This run uses the ASAP7 PDK with modified .lib files. The gates' delay, capacitance and power values were changed, so the results differ from those of the original ASAP7. The other PDK files (.lef, .gds, wire RC) are unchanged.

**src/rtl/add_arbiter.sv**
```systemverilog
`default_nettype none
// ============================================================================
// Module   : add_arbiter
// Purpose  : Round-robin sequencer sharing one registered adder among NREQ
//            requesters, returning tagged sums on a single response channel.
// Revision : 1.0
// ============================================================================
module add_arbiter #(
   parameter  int WIDTH       = 8,
   parameter  int NREQ        = 4,
   parameter  int ADD_LATENCY = 1,
   localparam int IDW         = $clog2(NREQ)
) (
   input  logic                  clock,
   input  logic                  reset,
   input  logic [NREQ-1:0]       req_valid,
   output logic [NREQ-1:0]       req_ready,
   input  logic [NREQ*WIDTH-1:0] req_in0,
   input  logic [NREQ*WIDTH-1:0] req_in1,
   output logic [WIDTH-1:0]      add_in0,
   output logic [WIDTH-1:0]      add_in1,
   input  logic [WIDTH-1:0]      add_out,
   output logic                  resp_valid,
   input  logic                  resp_ready,
   output logic [IDW-1:0]        resp_id,
   output logic [WIDTH-1:0]      resp_sum,
   output logic                  busy
);

   localparam int c_CW = $clog2(ADD_LATENCY + 1);

   localparam logic [1:0] c_IDLE  = 2'd0;
   localparam logic [1:0] c_ISSUE = 2'd1;
   localparam logic [1:0] c_RESP  = 2'd2;

   logic [1:0]       r_state;
   logic [1:0]       w_next;
   logic [IDW-1:0]   r_last;
   logic [IDW-1:0]   r_resp_id;
   logic [IDW-1:0]   w_gidx;
   logic [IDW-1:0]   w_cand;
   logic             w_any;
   logic [NREQ-1:0]  w_grant;
   logic [c_CW-1:0]  r_cnt;
   logic [WIDTH-1:0] r_op0;
   logic [WIDTH-1:0] r_op1;
   logic [WIDTH-1:0] r_sum;
   logic             w_done;
   int               w_idx;

   // Search starts just after the last winner so every requester gets a turn.
   always_comb begin
      w_any  = 1'b0;
      w_gidx = '0;
      w_idx  = 0;
      w_cand = '0;
      for (int k = 1; k <= NREQ; k++) begin
         w_idx  = (int'(r_last) + k) % NREQ;
         w_cand = IDW'(w_idx);
         if (!w_any && req_valid[w_cand]) begin
            w_any  = 1'b1;
            w_gidx = w_cand;
         end
      end
   end

   always_comb begin
      w_grant = '0;
      if (w_any)
         w_grant[w_gidx] = 1'b1;
   end

   assign w_done = (r_cnt == c_CW'(ADD_LATENCY));

   always_ff @(posedge clock) begin
      if (reset)
         r_state <= c_IDLE;
      else
         r_state <= w_next;
   end

   always_comb begin
      w_next = r_state;
      case (r_state)
         c_IDLE:  if (w_any)      w_next = c_ISSUE;
         c_ISSUE: if (w_done)     w_next = c_RESP;
         c_RESP:  if (resp_ready) w_next = c_IDLE;
         default:                 w_next = c_IDLE;
      endcase
   end

   always_comb begin
      req_ready  = (r_state == c_IDLE && !reset) ? w_grant : '0;
      resp_valid = (r_state == c_RESP);
      busy       = (r_state != c_IDLE);
   end

   always_ff @(posedge clock) begin
      if (reset) begin
         r_op0     <= '0;
         r_op1     <= '0;
         r_sum     <= '0;
         r_resp_id <= '0;
         r_last    <= IDW'(NREQ - 1);
         r_cnt     <= '0;
      end else begin
         case (r_state)
            c_IDLE: begin
               if (w_any) begin
                  r_op0     <= req_in0[w_gidx*WIDTH +: WIDTH];
                  r_op1     <= req_in1[w_gidx*WIDTH +: WIDTH];
                  r_resp_id <= w_gidx;
                  r_last    <= w_gidx;
                  r_cnt     <= '0;
               end
            end
            c_ISSUE: begin
               r_cnt <= r_cnt + c_CW'(1);
               if (w_done)
                  r_sum <= add_out;
            end
            default: ;
         endcase
      end
   end

   // Operands live in registers, so the adder inputs stay glitch-free.
   assign add_in0  = r_op0;
   assign add_in1  = r_op1;
   assign resp_id  = r_resp_id;
   assign resp_sum = r_sum;

endmodule
`default_nettype wire

```
**config.mk**
```make
export PLATFORM = asap7
export DESIGN_NAME = add_arbiter
export DESIGN_NICKNAME = d
export VERILOG_FILES = /design/src/rtl/add_arbiter.sv
export SDC_FILE = /design/constraint.sdc
export NUM_CORES = 1
export LEC_CHECK = 0
export BUFFER_PORTS_ARGS = -buffer_cell BUFx2_ASAP7_75t_R
export CAP_MARGIN = 10
export CORE_MARGIN = 1
export CORE_UTILIZATION = 53
export CORNER = TC
export DETAILED_ROUTE_END_ITERATION = 8
export HOLD_SLACK_MARGIN = 6.0
export MAX_ROUTING_LAYER = M5
export PLACE_DENSITY = 0.95
export RECOVER_POWER = 100
export SLEW_MARGIN = 15
export SYNTH_ARGS = -nofsm -noshare
export SYNTH_HDL_FRONTEND = slang
export SYNTH_SLANG_ARGS = --single-unit
export TC_NLDM_LIB_FILES = /design/modified/asap7sc7p5t_AO_RVT_TT_nldm_211120.lib /design/modified/asap7sc7p5t_INVBUF_RVT_TT_nldm_220122.lib /design/modified/asap7sc7p5t_OA_RVT_TT_nldm_211120.lib /design/modified/asap7sc7p5t_SIMPLE_RVT_TT_nldm_211120.lib /design/modified/asap7sc7p5t_SEQ_RVT_TT_nldm_220123.lib
```
**constraint.sdc**
```tcl
# times in ps, capacitances in fF
create_clock -name clock -period 810 [get_ports clock]
set_clock_uncertainty 15 [all_clocks]
set_input_delay 162 -clock clock [delete_from_list [all_inputs] [get_ports clock]]
set_output_delay 162 -clock clock [all_outputs]
set_load 5 [all_outputs]
```
**asap7_excerpts/config.mk**
```make
# From asap7/config.mk (excerpt)
# The design's config.mk overrides what is set with ?=.
export DONT_USE_CELLS          = *x1p*_ASAP7* *xp*_ASAP7*
export DONT_USE_CELLS          += SDF* ICG*
export IO_PLACER_H             ?= M4
export IO_PLACER_V             ?= M5
export MIN_ROUTING_LAYER       ?= M2
export MIN_CLK_ROUTING_LAYER   ?= M4
export MAX_ROUTING_LAYER       ?= M7
```
**asap7_excerpts/tech.lef**
```lef
# From asap7/lef/asap7_tech_1x_201209.lef (excerpt)
LAYER M1
  TYPE ROUTING ;
  DIRECTION VERTICAL ;
  PITCH 0.036 ;
  WIDTH 0.018 ;
END M1
LAYER M2
  TYPE ROUTING ;
  DIRECTION HORIZONTAL ;
  WIDTH 0.018 ;
  PITCH 0.045 0.036 ;
END M2
LAYER M3
  TYPE ROUTING ;
  DIRECTION VERTICAL ;
  PITCH 0.036 ;
  WIDTH 0.018 ;
END M3
LAYER M4
  TYPE ROUTING ;
  DIRECTION HORIZONTAL ;
  PITCH 0.048 ;
  WIDTH 0.024 ;
END M4
LAYER M5
  TYPE ROUTING ;
  DIRECTION VERTICAL ;
  PITCH 0.048 ;
  WIDTH 0.024 ;
END M5
LAYER M6
  TYPE ROUTING ;
  DIRECTION HORIZONTAL ;
  PITCH 0.064 ;
  WIDTH 0.032 ;
END M6
LAYER M7
  TYPE ROUTING ;
  DIRECTION VERTICAL ;
  PITCH 0.064 ;
  WIDTH 0.032 ;
  TYPE ROUTING ;
  DIRECTION VERTICAL ;
END M7
# From asap7/lef/asap7sc7p5t_28_R_1x_220121a.lef (excerpt)
SITE asap7sc7p5t
  CLASS CORE ;
  SIZE 0.054 BY 0.270 ;
END asap7sc7p5t
```
**asap7_excerpts/setRC.tcl**
```tcl
# From asap7/setRC.tcl (excerpt)
# Resistance in kohm and capacitance in fF, per um of wire. Final timing uses extracted values instead.
set_layer_rc -layer M2 -resistance 4.62311E-02 -capacitance 1.84542E-01
set_layer_rc -layer M3 -resistance 3.63251E-02 -capacitance 1.53955E-01
set_layer_rc -layer M4 -resistance 2.03083E-02 -capacitance 1.89434E-01
set_layer_rc -layer M5 -resistance 1.93005E-02 -capacitance 1.71593E-01
set_layer_rc -layer M6 -resistance 1.18619E-02 -capacitance 1.76146E-01
set_layer_rc -layer M7 -resistance 1.25311E-02 -capacitance 1.47030E-01
set_wire_rc -signal -resistance 3.23151E-02 -capacitance 1.73323E-01
set_wire_rc -clock -resistance 5.13971E-02 -capacitance 1.44549E-01
```
**asap7_excerpts/modified/cells.lib**
```liberty
/* modified .lib (not the original values) */
/* An excerpt, not the whole library; the values are the modified ones that the flow read. It holds,
   for a selection of cell families, the type with the most total area after synthesis of run 1.
   Some cells of the worst setup path after synthesis of run 1 are included. Some of that path's
   arcs have their delay table, with only the index points near the path's slews and loads. Where
   several tables fit an arc's edges, the slowest sets its delay; tables that set no delay on this
   path are left out. The other tables are samples, cut to their first index points. Units and
   nominal conditions, the same in each file, are given once. Everything else is left out. */
/* /design/modified/asap7sc7p5t_AO_RVT_TT_nldm_211120.lib (modified) */
library (asap7sc7p5t_AO_RVT_TT_nldm_211120) {
  delay_model : table_lookup;
  capacitive_load_unit (1,ff);
  leakage_power_unit : "1pW";
  time_unit : "1ps";
  voltage_unit : "1V";
  nom_voltage : 0.7;
  lu_table_template (delay_template_7x7_x1) {
    variable_1 : input_net_transition;
    variable_2 : total_output_net_capacitance;
  }
  power_lut_template (power_template_7x7_x1) {
    variable_1 : input_transition_time;
    variable_2 : total_output_net_capacitance;
  }
  cell (AO222x2_ASAP7_75t_R) {
    area : 0.17496;
    leakage_power () {
      value : 477.881;
    }
    pin (Y) {
      direction : output;
      function : "(A1 * A2) + (B1 * B2) + (C1 * C2)";
      timing () {
        related_pin : "A1";
        timing_sense : positive_unate;
        timing_type : combinational;
        cell_rise (delay_template_7x7_x1) {
          index_1 ("5, 10, 20");
          index_2 ("1.44, 2.88");
          values ( \
            "36.6999, 42.4708", \
            "38.7774, 44.5432", \
            "43.3515, 49.1051" \
          );
        }
      }
      internal_power () {
        related_pin : "C2";
        when : "(!A1 * !A2 * !B1 * !B2 * C1)";
        rise_power (power_template_7x7_x1) {
          index_1 ("5, 10, 20");
          index_2 ("1.44, 2.88, 5.76");
          values ( \
            "0.139719, 0.145762, 0.152659", \
            "0.137981, 0.143745, 0.150516", \
            "0.131048, 0.135204, 0.140705" \
          );
        }
      }
    }
    pin (A1) {
      direction : input;
      capacitance : 0.575357;
    }
    pin (A2) {
      direction : input;
      capacitance : 0.540399;
    }
    pin (B1) {
      direction : input;
      capacitance : 0.571618;
    }
    pin (B2) {
      direction : input;
      capacitance : 0.523998;
    }
    pin (C1) {
      direction : input;
      capacitance : 0.618601;
    }
    pin (C2) {
      direction : input;
      capacitance : 0.573076;
    }
  }
}
/* /design/modified/asap7sc7p5t_INVBUF_RVT_TT_nldm_220122.lib (modified) */
library (asap7sc7p5t_INVBUF_RVT_TT_nldm_211120) {
  lu_table_template (delay_template_7x7_x1) {
    variable_1 : input_net_transition;
    variable_2 : total_output_net_capacitance;
  }
  cell (BUFx2_ASAP7_75t_R) {
    area : 0.0729;
    leakage_power () {
      value : 215.553;
    }
    pin (Y) {
      direction : output;
      function : "A";
      timing () {
        related_pin : "A";
        timing_sense : positive_unate;
        timing_type : combinational;
        cell_rise (delay_template_7x7_x1) {
          index_1 ("20, 40, 80");
          index_2 ("2.88, 5.76, 11.52");
          values ( \
            "39.038, 48.2487, 65.851", \
            "47.4912, 56.798, 74.4757", \
            "58.8866, 68.261, 86.0336" \
          );
        }
      }
    }
    pin (A) {
      direction : input;
      capacitance : 0.518251;
    }
  }
  cell (INVx1_ASAP7_75t_R) {
    area : 0.04374;
    leakage_power () {
      value : 73.1571;
    }
    pin (Y) {
      direction : output;
      function : "!A";
      timing () {
        related_pin : "A";
        timing_sense : negative_unate;
        timing_type : combinational;
        cell_rise (delay_template_7x7_x1) {
          index_1 ("5, 10");
          index_2 ("0.72, 1.44");
          values ( \
            "10.2226, 14.5651", \
            "12.8751, 17.1915" \
          );
        }
      }
    }
    pin (A) {
      direction : input;
      capacitance : 0.799707;
    }
  }
}
/* /design/modified/asap7sc7p5t_OA_RVT_TT_nldm_211120.lib (modified) */
library (asap7sc7p5t_OA_RVT_TT_nldm_211120) {
  lu_table_template (delay_template_7x7_x1) {
    variable_1 : input_net_transition;
    variable_2 : total_output_net_capacitance;
  }
  power_lut_template (power_template_7x7_x1) {
    variable_1 : input_transition_time;
    variable_2 : total_output_net_capacitance;
  }
  cell (OA211x2_ASAP7_75t_R) {
    area : 0.11664;
    leakage_power () {
      value : 367.595;
    }
    pin (Y) {
      direction : output;
      function : "(A1 * B * C) + (A2 * B * C)";
      timing () {
        related_pin : "B";
        timing_sense : positive_unate;
        timing_type : combinational;
        when : "(A1 * A2 * C)";
        cell_fall (delay_template_7x7_x1) {
          index_1 ("20, 40, 80");
          index_2 ("1.44, 2.88, 5.76");
          values ( \
            "46.1562, 50.7828, 58.1814", \
            "54.887, 59.4525, 66.9095", \
            "70.9062, 75.5984, 83.0242" \
          );
        }
      }
      internal_power () {
        related_pin : "C";
        when : "(!A1 * A2 * B)";
        rise_power (power_template_7x7_x1) {
          index_1 ("5, 10, 20");
          index_2 ("1.44, 2.88");
          values ( \
            "0.111295, 0.114951", \
            "0.110129, 0.113867", \
            "0.109299, 0.112751" \
          );
        }
      }
    }
    pin (A1) {
      direction : input;
      capacitance : 0.492973;
    }
    pin (A2) {
      direction : input;
      capacitance : 0.522077;
    }
    pin (B) {
      direction : input;
      capacitance : 0.39775;
    }
    pin (C) {
      direction : input;
      capacitance : 0.408499;
    }
  }
}
/* /design/modified/asap7sc7p5t_SIMPLE_RVT_TT_nldm_211120.lib (modified) */
library (asap7sc7p5t_SIMPLE_RVT_TT_nldm_211120) {
  lu_table_template (delay_template_7x7_x1) {
    variable_1 : input_net_transition;
    variable_2 : total_output_net_capacitance;
  }
  cell (AND2x2_ASAP7_75t_R) {
    area : 0.08748;
    leakage_power () {
      value : 328.031;
    }
    pin (Y) {
      direction : output;
      function : "(A * B)";
    }
    pin (A) {
      direction : input;
      capacitance : 0.43016;
    }
    pin (B) {
      direction : input;
      capacitance : 0.468427;
    }
  }
  cell (AND2x4_ASAP7_75t_R) {
    area : 0.1458;
    pin (Y) {
      direction : output;
      function : "(A * B)";
      timing () {
        related_pin : "A";
        timing_sense : positive_unate;
        timing_type : combinational;
        cell_rise (delay_template_7x7_x1) {
          index_1 ("40, 80, 160");
          index_2 ("2.88, 5.76");
          values ( \
            "39.6722, 45.2574", \
            "47.8141, 53.4785", \
            "58.3135, 64.2824" \
          );
        }
      }
    }
    pin (A) {
      direction : input;
      capacitance : 0.91031;
    }
    pin (B) {
      direction : input;
      capacitance : 0.877911;
    }
  }
  cell (NAND2x1_ASAP7_75t_R) {
    area : 0.08748;
    leakage_power () {
      value : 152.363;
    }
    pin (Y) {
      direction : output;
      function : "(!A) + (!B)";
    }
    pin (A) {
      direction : input;
      capacitance : 1.22783;
    }
    pin (B) {
      direction : input;
      capacitance : 1.22801;
    }
  }
  cell (NAND2x2_ASAP7_75t_R) {
    area : 0.1458;
    pin (Y) {
      direction : output;
      function : "(!A) + (!B)";
      timing () {
        related_pin : "B";
        timing_sense : negative_unate;
        timing_type : combinational;
        cell_fall (delay_template_7x7_x1) {
          index_1 ("20, 40");
          index_2 ("1.44, 2.88");
          values ( \
            "19.6967, 25.2217", \
            "24.7794, 32.426" \
          );
        }
      }
    }
    pin (A) {
      direction : input;
      capacitance : 2.38334;
    }
    pin (B) {
      direction : input;
      capacitance : 2.529;
    }
  }
  cell (NOR2x1_ASAP7_75t_R) {
    area : 0.08748;
    leakage_power () {
      value : 117.35;
    }
    pin (Y) {
      direction : output;
      function : "(!A * !B)";
      timing () {
        related_pin : "A";
        timing_sense : negative_unate;
        timing_type : combinational;
        cell_rise (delay_template_7x7_x1) {
          index_1 ("10, 20");
          index_2 ("1.44, 2.88");
          values ( \
            "19.6382, 27.6535", \
            "23.5422, 31.6005" \
          );
        }
      }
    }
    pin (A) {
      direction : input;
      capacitance : 1.29175;
    }
    pin (B) {
      direction : input;
      capacitance : 1.31216;
    }
  }
  cell (OR2x2_ASAP7_75t_R) {
    area : 0.08748;
    leakage_power () {
      value : 220.773;
    }
    pin (Y) {
      direction : output;
      function : "(A) + (B)";
      timing () {
        related_pin : "A";
        timing_sense : positive_unate;
        timing_type : combinational;
        cell_rise (delay_template_7x7_x1) {
          index_1 ("5, 10");
          index_2 ("1.44, 2.88, 5.76");
          values ( \
            "27.1006, 32.0422, 40.8822", \
            "29.6847, 34.6496, 43.4936" \
          );
        }
      }
    }
    pin (A) {
      direction : input;
      capacitance : 0.450978;
    }
    pin (B) {
      direction : input;
      capacitance : 0.46348;
    }
  }
}
/* /design/modified/asap7sc7p5t_SEQ_RVT_TT_nldm_220123.lib (modified) */
library (asap7sc7p5t_SEQ_RVT_TT_nldm_220123) {
  lu_table_template (delay_template_7x7) {
    variable_1 : input_net_transition;
    variable_2 : total_output_net_capacitance;
  }
  power_lut_template (passive_power_template_7x1) {
    variable_1 : input_transition_time;
  }
  cell (DFFHQNx1_ASAP7_75t_R) {
    area : 0.2916;
    leakage_power () {
      value : 415.824;
    }
    pin (QN) {
      direction : output;
      function : "IQN";
      timing () {
        related_pin : "CLK";
        timing_sense : non_unate;
        timing_type : rising_edge;
        cell_rise (delay_template_7x7) {
          index_1 ("5, 10, 20");
          index_2 ("0.72, 1.44, 2.88");
          values ( \
            "49.2299, 54.3464, 62.6796", \
            "51.0419, 56.1642, 64.4992", \
            "54.4631, 59.5869, 67.9209" \
          );
        }
      }
    }
    pin (CLK) {
      direction : input;
      capacitance : 0.621904;
      internal_power () {
        when : "(!D * !QN)";
        fall_power (passive_power_template_7x1) {
          index_1 ("5, 10");
          values ( \
            "0.390209, 0.387875" \
          );
        }
      }
    }
    pin (D) {
      direction : input;
      capacitance : 0.732057;
    }
    ff (IQN,IQNN) {
      clocked_on : "CLK";
      next_state : "!D";
    }
  }
}
```
(results with the modified .lib)
* Yosys cells after proc, flatten, opt, wreduce, memory -nomap -nowiden
Cells that the tools add are included.
** Storage, ports and cells
- Register bits after elaboration :: 31
** Operators by class
- Reductions and logical operators :: 16
- Equal/unequal tests :: 5
- $add $sub $neg :: 5
- Magnitude comparators :: 6
- Shifts and indexed selects :: 2
- Muxes and demuxes :: 26
** Operators by type and width (number)
- 32-bit by 6-bit variable part select with 8-bit output :: 2
- 2-bit by 3-bit < comparator with 1-bit output (second input constant) :: 5
- 2-bit 2-to-1 mux :: 7
- 1-bit 2-to-1 mux :: 10
- 1-bit binary-select mux with 2-bit select :: 4
- 4-bit 2-to-1 mux :: 2
- 2-bit one-hot mux with 3 select lines :: 1
- 2-bit AND reduction :: 3
- 1-bit logical AND :: 5
- 2-bit by 1-bit adder with 2-bit output (second input constant) :: 2
- 2-bit adder (second input constant) :: 2
- 1-bit zero test :: 4
- 2-bit != test (second input constant) :: 2
- 2-bit nonzero test :: 2
- 3-bit AND reduction :: 1
- 1-bit demux with 2-bit select :: 1
- 2-bit by 1-bit == test with 1-bit output (second input constant) :: 1
- 2-bit == test (second input constant) :: 1
- 2-bit by 1-bit >= comparator with 1-bit output (second input constant) :: 1
- 2-bit zero test :: 1
- 2-bit by 1-bit != test with 1-bit output (second input constant) :: 1
- 1-bit one-hot mux with 2 select lines :: 1
- 1-bit adder (second input constant) :: 1

* Longest topological paths before layout
Gate-level depths: netlist of run 1.
- Word-level depth :: 19
- Gate-level depth with buffers :: 8

* Worst setup path before layout of run 1
Ideal clock, no wire load.
- Path kind :: input-to-output
- Start :: in req_valid[3]
- End :: out req_ready[2]
- Stages :: 7
- Arrival time :: 459.6 ps
- Path slack :: 173.4 ps
- Path buffers :: 2
- Cell sequence :: BUFx6f > NAND2x2 > OA211x2 > NOR2x1 > AND2x4 > BUFx2 > AND3x1
** On the way
- Cells in the longest elaborated chain, start to end :: 18
** RTL lines
- start: declaration :: RTL line 16 : input logic [NREQ-1:0] req_valid,
- 1-bit binary-select mux with 2-bit select :: RTL line 60 : if (!w_any && req_valid[w_cand]) begin
- 1-bit 2-to-1 mux (not written as such) :: RTL line 60
- 1-bit 2-to-1 mux :: RTL line 60
- 1-bit zero test :: RTL line 60
- 1-bit logical AND :: RTL line 60
- 1-bit 2-to-1 mux :: RTL line 60
- 1-bit zero test :: RTL line 60
- 1-bit logical AND :: RTL line 60
- (+2 left out)
- 1-bit logical AND :: RTL line 60
- 2-bit 2-to-1 mux :: RTL line 60
- 2-bit by 3-bit < comparator with 1-bit output (not written as such) / 2-bit by 1-bit >= comparator with 1-bit output (equally long branches) :: RTL line 70 : w_grant[w_gidx] = 1'b1;
- 1-bit logical AND (not written as such) :: RTL line 70
- 1-bit 2-to-1 mux (not written as such) :: RTL line 70
- 1-bit demux with 2-bit select :: RTL line 70
- 4-bit 2-to-1 mux * :: RTL line 69 : if (w_any)
- 4-bit 2-to-1 mux * :: RTL line 93 : req_ready = (r_state == c_IDLE && !reset) ? w_grant : '0;
- end: declaration :: RTL line 17 : output logic [NREQ-1:0] req_ready,
Mark *: on every way between the ends. The rest lies on a longest branch, timed or not. The select of a mux whose other input is x is not followed.

* Final worst setup path of run 1
- Start :: reg r_last[1]
- End :: out req_ready[2]
** On the way
- Cells in the longest elaborated chain, start to end :: 19
** RTL lines
- start: declaration :: RTL line 38 : logic [IDW-1:0] r_last;
- start signal: assignment :: RTL line 104 : r_last <= IDW'(NREQ - 1);
- start signal: assignment :: RTL line 113 : r_last <= w_gidx;
- 2-bit by 1-bit adder with 2-bit output :: RTL line 58 : w_idx = (int'(r_last) + k) % NREQ;
- 1-bit binary-select mux with 2-bit select :: RTL line 60
- 1-bit 2-to-1 mux (not written as such) :: RTL line 60
- 1-bit 2-to-1 mux :: RTL line 60
- 1-bit zero test :: RTL line 60
- 1-bit logical AND :: RTL line 60
- 1-bit 2-to-1 mux :: RTL line 60
- 1-bit zero test :: RTL line 60
- (+3 left out)
- 1-bit logical AND :: RTL line 60
- 2-bit 2-to-1 mux :: RTL line 60
- 2-bit by 3-bit < comparator with 1-bit output (not written as such) / 2-bit by 1-bit >= comparator with 1-bit output (equally long branches) :: RTL line 70
- 1-bit logical AND (not written as such) :: RTL line 70
- 1-bit 2-to-1 mux (not written as such) :: RTL line 70
- 1-bit demux with 2-bit select :: RTL line 70
- 4-bit 2-to-1 mux * :: RTL line 69
- 4-bit 2-to-1 mux * :: RTL line 93
Marks and branches as above.

* Cells and area after synthesis of run 1, for the excerpt's cell types
** Cells by type
- DFFHQNx1 :: number 31, area 9.040 um^2
- OA211x2 :: number 43, area 5.016 um^2
- AO222x2 :: number 16, area 2.799 um^2
- AND2x2 :: number 25, area 2.187 um^2
- INVx1 :: number 36, area 1.575 um^2
- BUFx2 :: number 13, area 0.948 um^2
- NAND2x1 :: number 9, area 0.787 um^2
- AND2x4 :: number 2, area 0.292 um^2
- NOR2x1 :: number 3, area 0.262 um^2
- OR2x2 :: number 3, area 0.262 um^2
- NAND2x2 :: number 1, area 0.146 um^2
- other types (18) :: number 80, area 8.471 um^2
- total :: number 262, area 31.784 um^2

* Cell delays on the worst setup path before layout of run 1
Ideal clock, no wire load.
** Start of the path
- Path kind :: input-to-output
- Arrival at the input port :: 162.0 ps
** Arcs
- BUFx6f :: pins A->Y, edges rise->rise, input slew 0.0 ps, fanout 6, load 7.50 fF, cell delay 25.5 ps
- NAND2x2 :: pins B->Y, edges rise->fall, input slew 23.4 ps, fanout 3, load 2.05 fF, cell delay 23.0 ps
- OA211x2 :: pins B->Y, edges fall->fall, input slew 31.4 ps, fanout 2, load 1.85 fF, cell delay 52.4 ps
- NOR2x1 :: pins A->Y, edges fall->rise, input slew 19.6 ps, fanout 4, load 2.79 fF, cell delay 30.9 ps
- AND2x4 :: pins A->Y, edges rise->rise, input slew 44.6 ps, fanout 9, load 4.89 fF, cell delay 44.5 ps
- BUFx2 :: pins A->Y, edges rise->rise, input slew 25.1 ps, fanout 10, load 5.16 fF, cell delay 48.5 ps
- AND3x1 :: pins C->Y, edges rise->rise, input slew 40.6 ps, fanout 1, load 5.00 fF, cell delay 72.6 ps
** At the end point
- Arrival time :: 459.6 ps
- Data required time :: 633.0 ps
- Path slack :: 173.4 ps

(results with the modified .lib)
==> results.cfg, run 1 <==
[outcome]
run_status = completed

[die]
die_w_um = 9.74
ioPinCount = 111
core_um2 = 58.0
die_h_um = 9.74
die-area_um2 = 94.9
start_util_pct = 54.8
placementRows = 28

[sta]
setup_violations = 0
finalMaxSlewViolations = 0
hold_viol = 0
setup-tns-final_ps = 0
slew_headroom_pct = 25.8
final.period_utilization_pct = 92.5
fmax_mhz = 1330
period_minus_slack_ps = 749
worst_pin_slew_ps = 237
holdWs_ps = 55.1
rsz0062_at_grt = no

[routing]
wire_per_inst_um = 1.87
final_antenna_net_count = 0
wl_um = 773
drt-initial-drc-count = 90
via_per_inst = 7.17
vias = 2963
drc = 0
firstDrtPassIters = 4

[power_and_ir_drop]
combPwrFrac_pct = 47.3
leakage_nw = 67.5
clockPowerShare_pct = 20.7
switching_share_pct = 47.0
switchingPower_mw = 0.0584
peakVddDrop_v = 0.000965
pwr_density_cell_nw_per_um2 = 3110
seqPwrFrac_pct = 32.1
internal-power_mw = 0.0656

[clocking]
cts_buffer_depth = 2
cts_hold_buf = 0
clock-sinks = 31
cts_tree = built
htree_levels = 2
cts-root-buf = BUFx2
clk_latency_ps = 86
cts-buffers-inserted = 5
post_cts_resize_count = 0
clkTransAtPathRegs_ps = 61
postCtsSetupBuffers = 0

[placement]
portBuffers = 110
gp_congestion = 0.632
hpwl_um = 627

[hold_path]
holdCritPathClass = flop to flop
whs_path_depth = 1

[synth]
synthTopCellsByArea = DFFHQNx1 (28%), OA211x2 (16%), AO222x2 (8.8%)
synth_fp_nets = 341
yosysTopAreaCellShare_pct = 28.4
synthFlopType = DFFHQNx1
avgSynthCellArea_um2 = 0.121
ys_ff_latch = 31
synth_warnings = 1
synthArstFlopShare_pct = 0
synth_cell_type_count = 29
yosysMostFrequentCell = OA211x2
ys_seq_area_share_pct = 28.4
synth_area_um2 = 31.8
syn_inst = 262
ys_top_cells_by_count = OA211x2 (43), INVx1 (36), DFFHQNx1 (31)
synth_largest_area_cell = DFFHQNx1

[grt]
overflow = 0
grt_pass1_wl_mm = 1.24
grt_pass1_vias = 2808
grt_max_degree = 36
grt_use_total_pct = 12.9

[flow_run]
maxCapViolCount = 0

[worst_setup_path]
start_kind = flop
end_kind = primary output
ff2ff_path_depth = 6
critical_path_arrival_ps = 572
required_ps = 633
critical_path_class = flop to primary output
cp_max_fo = 18

[layout]
fillCellCount = 316
diodes = 0
syn_to_final_growth_pct = 25.6
layout.nets = 435
drive_gt1_share_pct = 62.7
[worst paths after layout]
path / startpoint / end / slack (ps)
setup reg to reg: r_last[1]$_SDFFE_PP1P_ / add_in0[0]$_SDFFE_PP0P_ / 231
setup / recovery: r_last[1]$_SDFFE_PP1P_ / req_ready[2] / 61
hold reg to reg: r_state[1]$_SDFFE_PP0P_ / r_state[0]$_SDFFE_PP0P_ / 55
hold / removal: r_state[1]$_SDFFE_PP0P_ / r_state[0]$_SDFFE_PP0P_ / 55
[metal layers]
layer	up-vias	wire, um	GRT usage (%)
M4	81	93	2.53
M7	-	0	-
M1	1158	-	-
M3	299	354	18.6
M6	0	0	-
M5	0	88	7.26
M2	1425	237	20.3
[cell families after synthesis]
family / after synthesis / synth area share, %
AO/OA/AOI/OAI: 114 / 43.3
AND/OR/NAND/NOR: 56 / 16.5
flip-flops: 31 / 28.4
buffers and inverters: 61 / 11.8
[layout by cell type (no fill, tap or decap), types with 2 or more instances in the layout]
master and instances:
AND2x2 27, AND3x1 6, AO21x1 25, AO221x1 11
AO222x2 16, BUFx2 116, DFFHQNx1 31, INVx1 36
NAND2x1 9, NOR2x1 3, OA211x2 43, OA21x2 12
OAI21x1 3, OR2x2 3, OR3x1 2
[worst max-delay path, cell delays in order, from the launching register on]
cell      delay, ps
DFFHQNx1        104
INVx1            86
OA211x2          85
NOR2x1           32
AND2x2           77
AND3x1           52
BUFx2            47
[through the flow]
stage          utilization (%)  instance area [um^2]  total power, mW  instances  worst slack, ps
3_3_place_gp              68.0                  39.4           0.0990        405              149
4_1_cts                   69.1                  40.1            0.124        413             75.5
3_5_place_dp              68.0                  39.4            0.100        405              143
2_1_floorplan                -                  31.8           0.0893        262              173
5_1_grt                   68.9                  39.9            0.129        413             35.1
6_report                  68.9                  39.9            0.124        413             60.7
[power groups by stage]
stage,registers (mW),clock network (mW),logic (mW)
6_report,0.0398,0.0256,0.0586
2_1_floorplan,0.0405,0,0.0488
4_1_cts,0.0398,0.0254,0.0589
3_3_place_gp,0.0411,0,0.0579
5_1_grt,0.0401,0.0269,0.0615
3_5_place_dp,0.0413,0,0.0588
[layout make-up]
| cell class | count | area [um^2] | area share, % |
|---|---|---|---|
| clock buffers | 6 | 0.481 | 1.20 |
| clock inverters | 2 | 0.146 | 0.365 |
| inverters | 36 | 1.57 | 3.94 |
| multi-input cells | 170 | 18.9 | 47.3 |
| flip-flops and latches | 31 | 9.04 | 22.6 |
| well taps | 56 | 1.63 | 4.09 |
| repair buffers | 112 | 8.18 | 20.5 |
[flip-flops by register name (all words and copies together), names as in the netlist]
| signal | count |
|---|---|
| add_in0 | 8 |
| add_in1 | 8 |
| resp_sum | 8 |
| r_last | 2 |
| r_state | 2 |
| resp_id | 2 |
| r_cnt | 1 |
No activity file was read; power rests on OpenSTA's default activity.
==> inputs of run 2 (changes only) <==
- ABC_AREA: unset -> 1
- CORE_UTILIZATION: 53 -> 56
(results with the modified .lib)
==> run 2 against run 1 <==
Clock power shrank 3%. Total power grew to 3.1 times the previous value. Die area grew 13%. Critical endpoint is now req_ready[0].
==> results.cfg, run 2 <==
[grt]
grt_use_total_pct = 13.1
overflow = 0
grt_pass1_vias = 3281
grt_max_degree = 33
grt_pass1_wl_mm = 1.44

[clocking]
clkTransAtPathRegs_ps = 53
clk_latency_ps = 83
cts_tree = built
cts_hold_buf = 0
cts-root-buf = BUFx2
clock-sinks = 31
htree_levels = 2
cts-buffers-inserted = 5
cts_buffer_depth = 2

[sta]
slew_headroom_pct = 8.46
hold_viol = 0
final.period_utilization_pct = 95.3
setup-tns-final_ps = 0
finalWorstSetupSlack_ps = 37.9
period_minus_slack_ps = 772
worst_pin_slew_ps = 293
rsz0062_at_grt = no
finalMaxSlewViolations = 0
holdWs_ps = 64.3
setup_violations = 0
fmax_mhz = 1300

[synth]
syn_inst = 355
synth_comb_area_leader = compound AO/OA/AOI/OAI gates
synthAdderAreaFrac_pct = 0
synth_cell_type_count = 29
yosysTopAreaCellShare_pct = 33.8
synthArstFlopShare_pct = 0
synth_warnings = 1
synth-xor-area-share_pct = 0.823
synth_compound_area_share_pct = 43.3
ys_top_cells_by_count = OAI21x1 (113), INVx1 (82), DFFHQNx1 (31)
synthSimpleGateAreaFrac_pct = 15.7
yosysMostFrequentCell = OAI21x1
ys_seq_area_share_pct = 23.2
synthTopCellsByArea = OAI21x1 (34%), DFFHQNx1 (23%), INVx1 (9.2%)
synthFlopType = DFFHQNx1
avgSynthCellArea_um2 = 0.110
synth_largest_area_cell = OAI21x1
synth_area_um2 = 39.0
ys_ff_latch = 31
synth_fp_nets = 434

[worst_setup_path]
r2r_end = r_state[0]$_SDFFE_PP0P_
slowest_delay_ps = 113
critical_path_class = flop to primary output
ff2ff_path_depth = 8
cp_top_family = buffers and inverters
required_ps = 633
r2r_slack_ps = 161
reg2reg_from = r_last[0]$_SDFFE_PP1P_
critical_path_arrival_ps = 595
critPathBufInv = 4
critical_path.slowest_cell = DFFHQNx2
cp_max_fo = 13
end_kind = primary output
start_kind = flop
crit_chain = INVx3, NOR2x1, OAI21x1, INVx3, NOR2x2, AND3x1, OAI21x1, INVx5, AND3x1, BUFx2

[routing]
drc = 0
vias = 3335
drt-initial-drc-count = 29
final_antenna_net_count = 0
wire_per_inst_um = 1.66
via_per_inst = 6.46
dr_wl_m4_um = 89
m3_length_um = 402
firstDrtPassIters = 3
m2_length_um = 309
wl_um = 859

[power_and_ir_drop]
leakage_nw = 72.6
finalPower_mw = 0.381
pwr_density_cell_nw_per_um2 = 8030
peakVddDrop_v = 0.00316

[layout]
drive_gt1_share_pct = 33.3
fillCellCount = 350
utilization_pct = 70.8
stdcell_area_um2 = 47.4
diodes = 0
syn_to_final_growth_pct = 21.6
layout.nets = 534
final_cell_mix = BUFx2 (117), OAI21x1 (113), INVx1 (83)
stdcell_count = 516
mostFrequentLayoutCell = BUFx2

[die]
die_w_um = 10.3
core_um2 = 66.9
start_util_pct = 58.2
die-area_um2 = 107
ioPinCount = 111
die_h_um = 10.3
placementRows = 30

[outcome]
run_status = completed

[hold_path]
holdPathEnd = add_in1[3]$_SDFFE_PP0P_
min_from = add_in1[3]$_SDFFE_PP0P_
holdCritPathClass = flop to flop
whs_path_depth = 2

[placement]
portBuffers = 110
gp_congestion = 0.601
place_area_um2 = 46.8
dp_slack_ps = 83.5
dp_cells = 508
hpwl_um = 701

[flow_run]
maxCapViolCount = 0
==> run 2: worst min-delay path, delay by kind of cell (launching register included) <==
kind,cells,cell delay [ps]
AOI/OAI and AO/OA,1,10
DFF,1,63
and+or+nand+nor,1,29
==> run 2: report_power, final <==
part	switching [mW]	internal, mW
clock	0.0180	0.00697
combinational	0.224	0.0729
sequential	0.0122	0.0468
total	0.254	0.127
==> run 2: cell type report <==
type,instances,area [um^2],share of cell area [%]
Sequential cell,31,9.05,19.1
Inverter,87,3.94,8.31
Timing Repair Buffer,117,8.72,18.4
Multi-Input combinational cell,213,23.3,49.1
Tap cell,60,1.75,3.69
Clock buffer,7,0.598,1.26
Clock inverter,1,0.0583,0.123
==> run 2: worst max-delay path by stage <==
stage	startpoint	endpoint	slack, ps	cells after the start
after detailed placement	req_valid[3]	req_ready[3]	83	11
final	r_last[0]$_SDFFE_PP1P_	req_ready[0]	38	10
after CTS	r_last[0]$_SDFFE_PP1P_	req_ready[0]	2	10
after floorplan	req_valid[0]	req_ready[2]	135	9
after global routing	r_last[0]$_SDFFE_PP1P_	req_ready[0]	12	10
after global placement	req_valid[3]	req_ready[3]	96	11
==> run 2: kinds of logic after synthesis <==
family / Yosys count
buffers and inverters: 111
AND/OR/NAND/NOR: 65
XOR/XNOR: 2
AO/OA/AOI/OAI: 146
flip-flops: 31
==> run 2: layer usage <==
metal,GRT usage [%],part of all wire (%)
M7,-,0
M6,-,0
M5,4.40,6.8
M4,2.88,10
M3,19.5,47
M2,22.3,36
==> run 2: timing repair <==
item	CTS	global route
gates resized for setup	0	1
setup buffers	0	0
endpoints found under the setup margin	0	4
==> inputs of run 3 (changes only) <==
- PLACE_DENSITY: 0.95 -> 0.86
(results with the modified .lib)
==> run 3 against run 2 <==
Setup slack worse by 3.3 ps. Routed wire length increased by 1.2%. First-iteration DRC count up 31%. Register-to-register slack better by 4 ps. Sequential share of layout area shrank 0.15 points. Critical path depth did not move. Count of clock-buffer cells in the layout shrank 1. Worst hold slack got worse by 0.081 ps. Clock power increased by 2%. Fmax shrank 0.42%. Critical path type unchanged. Critical endpoint unchanged.
==> results.cfg, run 3 (synthesized netlist as in run 2, its figures left out) <==
[placement]
gp_congestion = 0.587
hpwl_um = 712
dp_slack_ps = 78.2
portBuffers = 110

[worst_setup_path]
start_kind = flop
critical_path_arrival_ps = 598
end_kind = primary output
cp_max_fo = 13
critical_path_class = flop to primary output
required_ps = 633

[routing]
vias = 3286
final_antenna_net_count = 0
via_per_inst = 6.34
firstDrtPassIters = 2
drt-initial-drc-count = 38
drc = 0
m2_length_um = 337
dr_wl_m4_um = 68
m3_length_um = 418
wire_per_inst_um = 1.68
wl_um = 869

[clocking]
postCtsSetupBuffers = 0
cts-buffers-inserted = 5
clk_latency_ps = 84
clkTransAtPathRegs_ps = 53
htree_levels = 2
cts_tree = built
cts_hold_buf = 0
cts-root-buf = BUFx2
cts_buffer_depth = 2
clock-sinks = 31

[sta]
rsz0062_at_grt = no
slew_headroom_pct = 8.49
finalWorstSetupSlack_ps = 34.6
worst_pin_slew_ps = 293
setup_violations = 0
fmax_mhz = 1290
setup-tns-final_ps = 0
hold_viol = 0
finalMaxSlewViolations = 0
period_minus_slack_ps = 775
final.period_utilization_pct = 95.7

[layout]
final_cell_mix = BUFx2 (116), OAI21x1 (113), INVx1 (83)
fillCellCount = 391
mostFrequentLayoutCell = BUFx2
multiInputGateArea_um2 = 23.3
drive_gt1_share_pct = 33.6
diodes = 0
layout.nets = 537
syn_to_final_growth_pct = 22.6
utilization_pct = 71.4
regArea_um2 = 9.05

[outcome]
run_status = completed

[grt]
overflow = 0
grt_use_total_pct = 13.3
grt_pass1_vias = 3391
grt_pass1_wl_mm = 1.47
grt_max_degree = 26

[flow_run]
maxCapViolCount = 0

[die]
die-area_um2 = 107
start_util_pct = 58.2
placementRows = 30
ioPinCount = 111
core_um2 = 66.9
die_h_um = 10.3
die_w_um = 10.3

[hold_path]
holdCritPathClass = flop to flop

[power_and_ir_drop]
leakage_nw = 73.4
peakVddDrop_v = 0.00280
pwr_density_cell_nw_per_um2 = 8060
run 3: cell types whose count changed in the layout (fill, tap and decap cells not counted), sizes merged:
cell,change
BUF,+2
run 3: worst max-delay path: stages (launching register included):
cell and delay (ps):
DFFHQNx2 112, INVx3 67, NOR2x1 46, OAI21x1 35
INVx3 32, NOR2x2 29, AND3x1 48, OAI21x1 35
INVx5 22, AND3x1 40, BUFx2 46
run 3: power breakdown:
part / switching (mW) / internal (mW)
logic: 0.224 / 0.0763
registers: 0.0122 / 0.0468
clock network: 0.0186 / 0.00683
total: 0.255 / 0.130
run 3: per-stage QoR:
step	hold WS (ps)	power, mW	instance area (um^2)	std cells
global placement	63.8	0.355	46.9	509
CTS	64.3	0.383	47.5	516
global route	65.0	0.402	47.7	518
floorplan	62.6	0.330	39.0	355
detailed placement	64.3	0.359	46.9	509
finish	64.3	0.385	47.7	518
run 3: repair_timing:
action                     CTS  global route
hold endpoints to repair     0             0
setup endpoints to repair    0             4
gates resized for setup      0             1
run 3: layout make-up:
type	instances	area share, %
multi-input combinational	213	48.7
inverter	87	8.24
timing repair buffer	120	19.1
tap	60	3.66
clock buffer	6	1.19
sequential	31	19.0
clock inverter	1	0.122
run 3: metal layers:
metal	vias to the layer above	GRT usage, %	share of wire, %
M5	0	3.31	5.2
M4	56	2.54	7.8
M7	-	-	0
M1	1361	-	-
M6	0	-	0
M3	189	21.1	48
M2	1680	22.4	39
run 3: worst paths after layout:
check / from / endpoint / slack [ps] / cells past startpoint
setup / recovery: r_last[0]$_SDFFE_PP1P_ / req_ready[0] / 35 / 10
hold / removal: add_in1[3]$_SDFFE_PP0P_ / add_in1[3]$_SDFFE_PP0P_ / 64 / 2
setup reg to reg: r_last[0]$_SDFFE_PP1P_ / r_state[0]$_SDFFE_PP0P_ / 165 / 8
hold reg to reg: add_in1[3]$_SDFFE_PP0P_ / add_in1[3]$_SDFFE_PP0P_ / 64 / 2
